<file path="src/rtl/matrix_stream_arbiter.sv">
// Two-requester round-robin arbiter that streams whole SIZE x SIZE matrices
// onto one output, dropping elements outside the per-grant triangular/diagonal mask.
module matrix_stream_arbiter #(
    parameter int unsigned SIZE       = 4,
    parameter int unsigned DATA_WIDTH = 32
) (
    input  logic                  clk,
    input  logic                  rst,
    input  logic [DATA_WIDTH-1:0] s0_tdata,
    input  logic                  s0_tvalid,
    output logic                  s0_tready,
    input  logic [DATA_WIDTH-1:0] s1_tdata,
    input  logic                  s1_tvalid,
    output logic                  s1_tready,
    input  logic [1:0]            mode0,
    input  logic [1:0]            mode1,
    output logic [DATA_WIDTH-1:0] m_tdata,
    output logic                  m_tvalid,
    input  logic                  m_tready,
    output logic                  m_tlast,
    output logic                  m_tsrc,
    output logic                  busy
);

    localparam int unsigned CW = (SIZE > 1) ? $clog2(SIZE) : 1;
    localparam logic [CW-1:0] LAST_IDX = CW'(SIZE - 1);

    typedef enum logic {
        IDLE = 1'b0,
        BUSY = 1'b1
    } state_t;

    state_t                r_state;
    state_t                w_state_nxt;
    logic                  r_grant;
    logic                  r_last_grant;
    logic                  w_grant_nxt;
    logic                  w_grant_load;
    logic [1:0]            r_mode;
    logic [CW-1:0]         r_row;
    logic [CW-1:0]         r_col;
    logic [DATA_WIDTH-1:0] r_m_tdata;
    logic                  r_m_tvalid;
    logic                  r_m_tlast;
    logic                  r_m_tsrc;
    logic                  w_can_accept;
    logic                  w_in_valid;
    logic                  w_accept;
    logic                  w_at_last;
    logic                  w_pass;
    logic [DATA_WIDTH-1:0] w_in_data;

    // Input side may only advance when the output register is free or draining.
    assign w_can_accept = (r_state == BUSY) && (!r_m_tvalid || m_tready);
    assign w_in_valid   = r_grant ? s1_tvalid : s0_tvalid;
    assign w_in_data    = r_grant ? s1_tdata : s0_tdata;
    assign w_accept     = w_can_accept && w_in_valid;
    assign w_at_last    = (r_row == LAST_IDX) && (r_col == LAST_IDX);

    assign s0_tready = w_can_accept && !r_grant;
    assign s1_tready = w_can_accept && r_grant;
    assign busy      = (r_state == BUSY);
    assign m_tdata   = r_m_tdata;
    assign m_tvalid  = r_m_tvalid;
    assign m_tlast   = r_m_tlast;
    assign m_tsrc    = r_m_tsrc;

    // Mask test for the element currently being accepted.
    always_comb begin
        w_pass = 1'b1;
        case (r_mode)
            2'b00:   w_pass = 1'b1;
            2'b01:   w_pass = (r_row >= r_col);
            2'b10:   w_pass = (r_row <= r_col);
            default: w_pass = (r_row == r_col);
        endcase
    end

    // Next-state and grant selection.
    always_comb begin
        w_state_nxt  = r_state;
        w_grant_nxt  = r_grant;
        w_grant_load = 1'b0;
        case (r_state)
            IDLE: begin
                if (s0_tvalid || s1_tvalid) begin
                    w_state_nxt  = BUSY;
                    w_grant_load = 1'b1;
                    if (s0_tvalid && s1_tvalid) begin
                        w_grant_nxt = ~r_last_grant;
                    end else begin
                        w_grant_nxt = s1_tvalid;
                    end
                end
            end
            BUSY: begin
                if (w_accept && w_at_last) begin
                    w_state_nxt = IDLE;
                end
            end
        endcase
    end

    always_ff @(posedge clk) begin
        if (rst) begin
            r_state <= IDLE;
        end else begin
            r_state <= w_state_nxt;
        end
    end

    // Grant, latched mode and round-robin history.
    always_ff @(posedge clk) begin
        if (rst) begin
            r_grant      <= 1'b0;
            r_mode       <= 2'b00;
            r_last_grant <= 1'b1;
        end else begin
            if (w_grant_load) begin
                r_grant <= w_grant_nxt;
                r_mode  <= w_grant_nxt ? mode1 : mode0;
            end
            if (w_accept && w_at_last) begin
                r_last_grant <= r_grant;
            end
        end
    end

    // Row-major element position, column fastest.
    always_ff @(posedge clk) begin
        if (rst) begin
            r_row <= '0;
            r_col <= '0;
        end else if (w_accept) begin
            if (r_col == LAST_IDX) begin
                r_col <= '0;
                r_row <= (r_row == LAST_IDX) ? '0 : r_row + CW'(1);
            end else begin
                r_col <= r_col + CW'(1);
            end
        end
    end

    // Output register; masked elements are consumed with valid low.
    always_ff @(posedge clk) begin
        if (rst) begin
            r_m_tdata  <= '0;
            r_m_tvalid <= 1'b0;
            r_m_tlast  <= 1'b0;
            r_m_tsrc   <= 1'b0;
        end else if (w_accept) begin
            r_m_tdata  <= w_in_data;
            r_m_tvalid <= w_pass;
            r_m_tlast  <= w_at_last;
            r_m_tsrc   <= r_grant;
        end else if (m_tready) begin
            r_m_tvalid <= 1'b0;
        end
    end

endmodule

</file>
<file path="config.mk">
export PLATFORM = asap7
export DESIGN_NAME = matrix_stream_arbiter
export DESIGN_NICKNAME = d
export VERILOG_FILES = /design/src/rtl/matrix_stream_arbiter.sv
export SDC_FILE = /design/constraint.sdc
export NUM_CORES = 1
export LEC_CHECK = 0
export BUFFER_PORTS_ARGS = -buffer_cell BUFx2_ASAP7_75t_R
export CAP_MARGIN = 20
export CORE_ASPECT_RATIO = 1.1
export CORE_UTILIZATION = 45
export CORNER = TC
export DETAILED_ROUTE_END_ITERATION = 7
export PLACE_DENSITY_LB_ADDON = 0.08
export SLEW_MARGIN = 0
export SYNTH_ARGS = -nofsm -noshare
export SYNTH_HDL_FRONTEND = slang
export SYNTH_SLANG_ARGS = --single-unit
export TNS_END_PERCENT = 20
</file>
<file path="constraint.sdc">
# times in ps, capacitances in fF
create_clock -name clk -period 257 [get_ports clk]
set_clock_uncertainty 20 [all_clocks]
set_input_delay 25.7 -clock clk [delete_from_list [all_inputs] [get_ports clk]]
set_output_delay 25.7 -clock clk [all_outputs]
set_load 3 [all_outputs]
</file>
* Word level (Yosys, flattened, before mapping)
Index checks and enable logic that the tools add are counted.
** Storage, ports and cells
- Bits in registers :: 44
- Input bits :: 73
- Output and inout bits :: 38
- Word-level logic and storage cells :: 50
** Operators by class
- $add $sub $neg :: 2
- $lt $le $gt $ge :: 2
- Equality and inequality tests :: 5
- Mux-type cells :: 15
- Bitwise logic cells :: 2
- Reduce and logical (&&, ||, !) cells :: 14
** Operators by type and width (count)
- 32-bit two-way mux :: 1
- 1-bit two-way mux :: 9
- 1-bit logical AND :: 7
- 2-bit equality test (second input constant) :: 3
- 2-bit two-way mux :: 3
- 2-bit by 1-bit adder with 2-bit output (second input constant) :: 2
- 1-bit case mux with 3 select lines :: 1
- 2-bit by 1-bit equality test with 1-bit output (second input constant) :: 1
- 2-bit equality test :: 1
- 2-bit greater-or-equal comparator :: 1
- 2-bit <= comparator :: 1
- 1-bit logical NOT :: 2
- 2-bit logical NOT :: 1
- 1-bit logical OR :: 2
- 1-bit NOT :: 2
- 1-bit case mux with 2 select lines :: 1
- 2-bit AND reduction :: 1
- 2-bit nonzero test :: 1

* Logic depth before layout (Yosys ltp)
Gate-level depths: netlist (run 1).
- Depth after elaboration :: 7
- Gate-level depth with buffers :: 6
- Gate-level depth less buffers :: 4

* Worst setup path before layout (run 1)
Ideal clock, no wire load.
- Path kind :: reg-to-reg
- Start point :: reg r_grant
- End point :: reg r_m_tdata[3], in the netlist m_tdata[3]
- Library setup time :: 20.1 ps
- Arrival time :: 208.3 ps
- Data required time :: 216.9 ps
- Setup slack :: 8.6 ps
- Stages on the path, launching flop included :: 7
- Path buffers :: 2
- Clock period less this slack :: 248.4 ps
- Cell sequence :: DFFHQNx1 AND2x2 AO21x2 BUFx6f NAND2x2 BUFx6f OA211x2
** On the way
- Cells in the longest elaborated chain, start to end :: 2
- Elaborated cells between the ends (all ways) :: 3
- Those cells by class :: mux: 2; reduce/logical: 1
** RTL lines
- start: declaration :: RTL line 35 : logic r_grant;
- start signal: assignment :: RTL line 120 : r_grant <= w_grant_nxt;
- 1-bit two-way mux :: RTL line 55 : assign w_in_valid = r_grant ? s1_tvalid : s0_tvalid;
- 1-bit logical AND :: RTL line 57 : assign w_accept = w_can_accept && w_in_valid;
- end signal: assignment :: RTL line 152 : r_m_tdata <= w_in_data;
- end: declaration :: RTL line 42 : logic [DATA_WIDTH-1:0] r_m_tdata;
Parallel ways exist; a longest one is shown, timed or not.
A chain may end at the register's enable or synchronous reset.

* Worst setup path in the final report (run 1)
- Start point :: reg r_grant
- End point :: reg r_m_tvalid, in the netlist m_tvalid
** On the way
- Cells in the longest elaborated chain, start to end :: 3
- Elaborated cells between the ends (all ways) :: 4
- Those cells by class :: mux: 2; reduce/logical: 2
** RTL lines
- 1-bit two-way mux * :: RTL line 55
- 1-bit logical AND * :: RTL line 57
- 1-bit two-way mux or 2-bit nonzero test (tied branches)
- end signal: assignment :: RTL line 153 : r_m_tvalid <= w_pass;
- end: declaration :: RTL line 43 : logic r_m_tvalid;
Every way passes the cells marked *; elsewhere a longest branch is shown, timed or not.

==> results of run 1 <==
## cell usage in the layout, fill, tap and decap left out, types with 2 or more instances in the layout
cell type	count
INVx1	45
BUFx2	155
AOI21x1	4
NAND2x1	5
OA211x2	34
AND2x2	36
OA21x2	5
AND3x1	2
BUFx6f	9
DFFHQNx1	44
BUFx4f	2
OR3x1	6
OA31x2	3
BUFx3	20
OR4x1	4
AO221x1	2
AND4x1	2
AO31x2	2
AO21x1	67
## timing repair
action,in CTS,in global routing
gates cloned,1,3
resized for setup,5,13
endpoints found under the hold margin,40,0
hold buffers,40,0
setup buffers,3,4
endpoints found under the setup margin,18,36
pin swaps,0,8
## area by class of cell
class                   count  area [um2]
clock buffers               7       0.598
fillers                   467        26.6
inverters                  46        2.04
multi-input cells         183        18.5
flip-flops and latches     44        12.8
well taps                  68        1.98
repair buffers            180        14.3
## worst paths after layout
path / from / endpoint / slack [ps] / depth (start not counted)
worst max-delay path: r_grant$_SDFFE_PP0P_ / m_tvalid$_SDFFE_PP0P_ / -7 / 6
worst min-delay path: s1_tvalid / m_tsrc$_SDFFE_PP0P_ / 6 / 5
worst max register to register: r_grant$_SDFFE_PP0P_ / m_tvalid$_SDFFE_PP0P_ / -7 / 6
worst min register to register: m_tlast$_SDFFE_PP0P_ / m_tlast$_SDFFE_PP0P_ / 46 / 2
## stage by stage
stage	hold slack, ps	setup TNS [ps]	total power, mW	area [um2]	std cells
after floorplan	25.4	0	0.361	35.3	297
after global placement	28.7	0	0.406	45.1	470
after detailed placement	29.0	0	0.407	45.1	470
after CTS	6.73	-7.55	0.510	49.1	521
after global routing	6.55	-31.2	0.532	50.2	528
final	6.39	-13.5	0.516	50.2	528
## routing by layer
layer	global-route usage, %	up-vias
M7	0	-
M4	3.73	59
M1	-	1336
M5	3.11	0
M3	18.8	190
M2	19.2	1677
M6	0	0
## power groups by stage
stage	Combinational (mW)	Clock [mW]	Sequential (mW)
CTS	0.183	0.0971	0.230
global placement	0.167	0	0.239
finish	0.190	0.0962	0.230
floorplan	0.123	0	0.238
detailed placement	0.168	0	0.239
global route	0.199	0.103	0.230
## critical path, delay by kind of cell, from the launching register on
family / cells / cell delay (ps)
and+or+nand+nor: 1 / 38
DFF: 1 / 67
AOI/OAI and AO/OA: 2 / 61
buffers and inverters: 3 / 64
## logic make-up (layout without fill, tap and decap cells)
group	after synthesis	after routing	synth area share, %
AND/OR/NAND/NOR	62	62	16.1
flip-flops	44	44	36.3
buffers and inverters	70	233	11.7
AO/OA/AOI/OAI	121	121	35.9
## registers in the layout (all words and copies together) (netlist names)
| register | flops |
|---|---|
| m_tdata | 32 |
| r_col | 2 |
| r_mode | 2 |
| r_row | 2 |
| busy | 1 |
| m_tlast | 1 |
| m_tsrc | 1 |
| m_tvalid | 1 |
| r_grant | 1 |
| r_last_grant | 1 |
==> reports/summary.txt, run 1 <==
status - finished, violations left
failing checks - negative setup slack
commonest cells in the netlist - AO21x1 (67), INVx1 (45), DFFHQNx1 (44)
Seq pwr share - 44.5%
Int Pwr - 0.364 mW
CP Capture Type - flip-flop
Final Hold Fails - 0
Clk Latency, worst-skew pair - 54 ps
clock power share - 18.6%
top cells by area, synth - DFFHQNx1 (36%), AO21x1 (17%), OA211x2 (11%)
Die H - 11.3 um
top-count cell post-synth - AO21x1
max cap viols - 0
Via density - 6.18
# diodes - 0
DRC - 0
sequential-to-total area share from yosys stat - 36.3%
placed wire-length estimate - 627 um
clock transition at the registers of the reported paths - 39 ps
CP dominant cell by count - BUFx3
CTS tree - built
Yosys cell types - 28
fin. max-slew vios - 0
Max VDD drop - 2.63 mV
post-route ant nets - 0
drt first-iter violations - 71
worst endpoint data arrival time - 285 ps
Syn Nets - 370
fmax - 3790 MHz
Final #Nets - 533
Die Width - 10.4 um
Initial DRT Pass Iterations - 2
vias in the first global route - 3239
pwr dens - 10300 mW/mm2
area grow syn2layout - 42.1%
total track usage - 9.20%
Place WS - 0.694 ps
layout cell share with drive strength beyond 1 - 59.3%
fin worst setup slack - -6.66 ps
worst-path maximum fanout - 6
crit path cell chain - BUFx3, INVx3, AO21x2, BUFx3, AND5x1, AO32x1
final core utilization - 65.3%
area of the die - 118 um2
CTS Buf Count - 5
DR WL/cell - 1.69 um
Vias - 3262
M2 WL - 334 um
largest net degree at the start of global routing - 25
Synth Register Bits - 44
Clock Path Buffers - 2
fin crit share - 103%
M3 wire length - 427 um
GR Overflow Total - 0
top layer in use - M5
Synth area leader - DFFHQNx1
min Tclk post-route - 264 ps
WS Path Type - reg -> reg
H-tree levels - 2
total core area - 76.8 um2
clk root buf - BUFx2
final RePlAce weighted congestion - 0.528
static leakage - 46.3 nW
Final Setup Violations - 3
actual slew at the worst max-slew pin - 57.0 ps
post-synthesis cell count - 297
sw frac - 29.5%
first-pass GRT wire length - 1410 um
Yosys top cell area share - 36.3%
clock sinks - 44
Psw - 0.153 mW
asr flop ratio synth - 0%
Mapped Area - 35.3 um2
final WL - 892 um
WP data required - 279 ps
relative max-transition margin - 82.2%
Synth warnings - 1
unrepaired setup endpoints after global routing - true
DR WL M4 - 81 um
Max stage delay on crit path - 67 ps
Comb pwr share - 36.8%
Worst setup SP type - flip-flop
worst hold-check path type - in -> reg
initial core utilization - 46.0%
Top FF cell, synth - DFFHQNx1
row count - 34
slowest stage cell, crit path - DFFHQNx1
Syn Area/Cell - 0.119 um2
io pins - 111
IO buf count - 110
Power figures use the tool's default switching activity.
==> run 2: changes to the inputs <==
Settings changed: CORE_UTILIZATION 45 to 50.
Clock period 257 ps to 270 ps, I/O delays scaled along.
==> reports/summary.txt, run 2 (synthesis gave the netlist of run 1 again) <==
worst-path maximum fanout - 25
Die Width - 10.0 um
Worst path top cell family by delay - flip-flops
Worst setup SP type - flip-flop
register area - 12.8 um2
Finished Layout Cells - 522
CP Capture Type - output port
placed wire-length estimate - 613 um
static leakage - 45.2 nW
final RePlAce weighted congestion - 0.505
pwr dens - 10100 mW/mm2
Die H - 10.8 um
Seq pwr share - 43.9%
commonest non-fill, non-tap cells in the layout - BUFx2 (154), AO21x1 (68), INVx1 (45), DFFHQNx1 (44), AND2x2 (37)
design area - 49.5 um2
Clock Path Buffers - 2
Final Setup Violations - 0
final WL - 894 um
max reg flops - 32
Worst path depth - 3
worst hold-check path type - in -> reg
worst endpoint data arrival time - 221 ps
Comb pwr share - 35.4%
initial core utilization - 51.5%
Worst Path Buf+Inv - 2
Max stage delay on crit path - 73 ps
clock transition at the registers of the reported paths - 41 ps
CTS tree - built
io pins - 111
Initial DRT Pass Iterations - 4
final core utilization - 72.2%
unrepaired setup endpoints after global routing - true
slowest stage cell, crit path - DFFHQNx1
actual slew at the worst max-slew pin - 59.4 ps
Max VDD drop - 2.71 mV
clock sinks - 44
PnR Total Power - 0.498 mW
fin crit share - 99.2%
max cap viols - 0
area grow syn2layout - 40.2%
vias in the first global route - 3219
crit path cell chain - BUFx4f, AND2x2, BUFx2
Place WS - 10.3 ps
sw frac - 29.8%
most common cell after layout, fill and taps aside - BUFx2
relative max-transition margin - 81.5%
Int Pwr - 0.349 mW
Via density - 6.25
Clk Latency, worst-skew pair - 56 ps
largest net degree at the start of global routing - 33
Vias - 3261
WP data required - 223 ps
CTS Buf Count - 5
clock power share - 20.7%
WS Path Type - reg -> out
Worst Hold Depth - 4
placed insts - 462
H-tree levels - 2
Reg2Reg Depth - 5
IO buf count - 110
Psw - 0.149 mW
Final Hold Fails - 0
Multi-input gate area - 18.5 um2
# fillers - 383
layout cell share with drive strength beyond 1 - 59.0%
# diodes - 0
Post-DP Area - 44.6 um2
DR WL/cell - 1.71 um
Final #Nets - 530
area of the die - 108 um2
fmax - 3730 MHz
GR Overflow Total - 0
clk root buf - BUFx2
status - finished clean
DRC - 0
row count - 32
fin. max-slew vios - 0
total core area - 68.6 um2
fin worst setup slack - 2.09 ps
drt first-iter violations - 82
min Tclk post-route - 268 ps
total track usage - 10.3%
first-pass GRT wire length - 1430 um
post-route ant nets - 0
-- run 2: what timing repair did --
| item | CTS | global route |
|---|---|---|
| pin swaps | 1 | 1 |
| hold endpoints to repair | 39 | 0 |
| setup buffers | 6 | 6 |
| cloned | 1 | 1 |
| setup endpoints to repair | 2 | 32 |
| hold buffers | 39 | 0 |
| resized for setup | 6 | 1 |
-- run 2: power groups by stage --
stage	sequential, mW	clock [mW]	combinational (mW)
floorplan	0.226	0	0.117
global placement	0.227	0	0.157
detailed placement	0.227	0	0.158
CTS	0.219	0.103	0.174
global route	0.219	0.107	0.185
finish	0.219	0.103	0.176
-- run 2: worst paths after layout --
check                        from                 endpoint  slack [ps]
max          r_grant$_SDFFE_PP0P_                s0_tready           2
min                     s0_tvalid          busy$_SDFF_PP0_         0.1
max reg2reg  r_grant$_SDFFE_PP0P_  m_tdata[1]$_SDFFE_PP0P_           6
min reg2reg   m_tsrc$_SDFFE_PP0P_      m_tsrc$_SDFFE_PP0P_          49
-- run 2: worst min-delay path: stages --
cell	delay, ps
BUFx2	17
INVx1	10
AO21x1	28
AOI21x1	13
-- run 2: area by class of cell --
type,instances,area share (%)
repair buffers,176,27.4
well taps,64,3.77
inverters,46,4.09
clock buffers,7,1.30
clock inverters,1,0.147
flip-flops and latches,44,25.9
multi-input cells,184,37.4
-- run 2: through the flow --
| step | TNS (ps) | hold WS (ps) |
|---|---|---|
| floorplan | 0 | 26.7 |
| global placement | 0 | 30.1 |
| detailed placement | 0 | 30.1 |
| CTS | 0 | 0.281 |
| global route | -6.36 | 1.73 |
| finish | 0 | 0.146 |
-- run 2: routing by layer --
layer	vias to the layer above	routed length [um]	track usage, %
M7	-	0	0
M5	0	55	3.41
M4	67	102	4.47
M3	219	407	21.2
M2	1642	329	20.8
M1	1333	-	-
M6	0	0	0
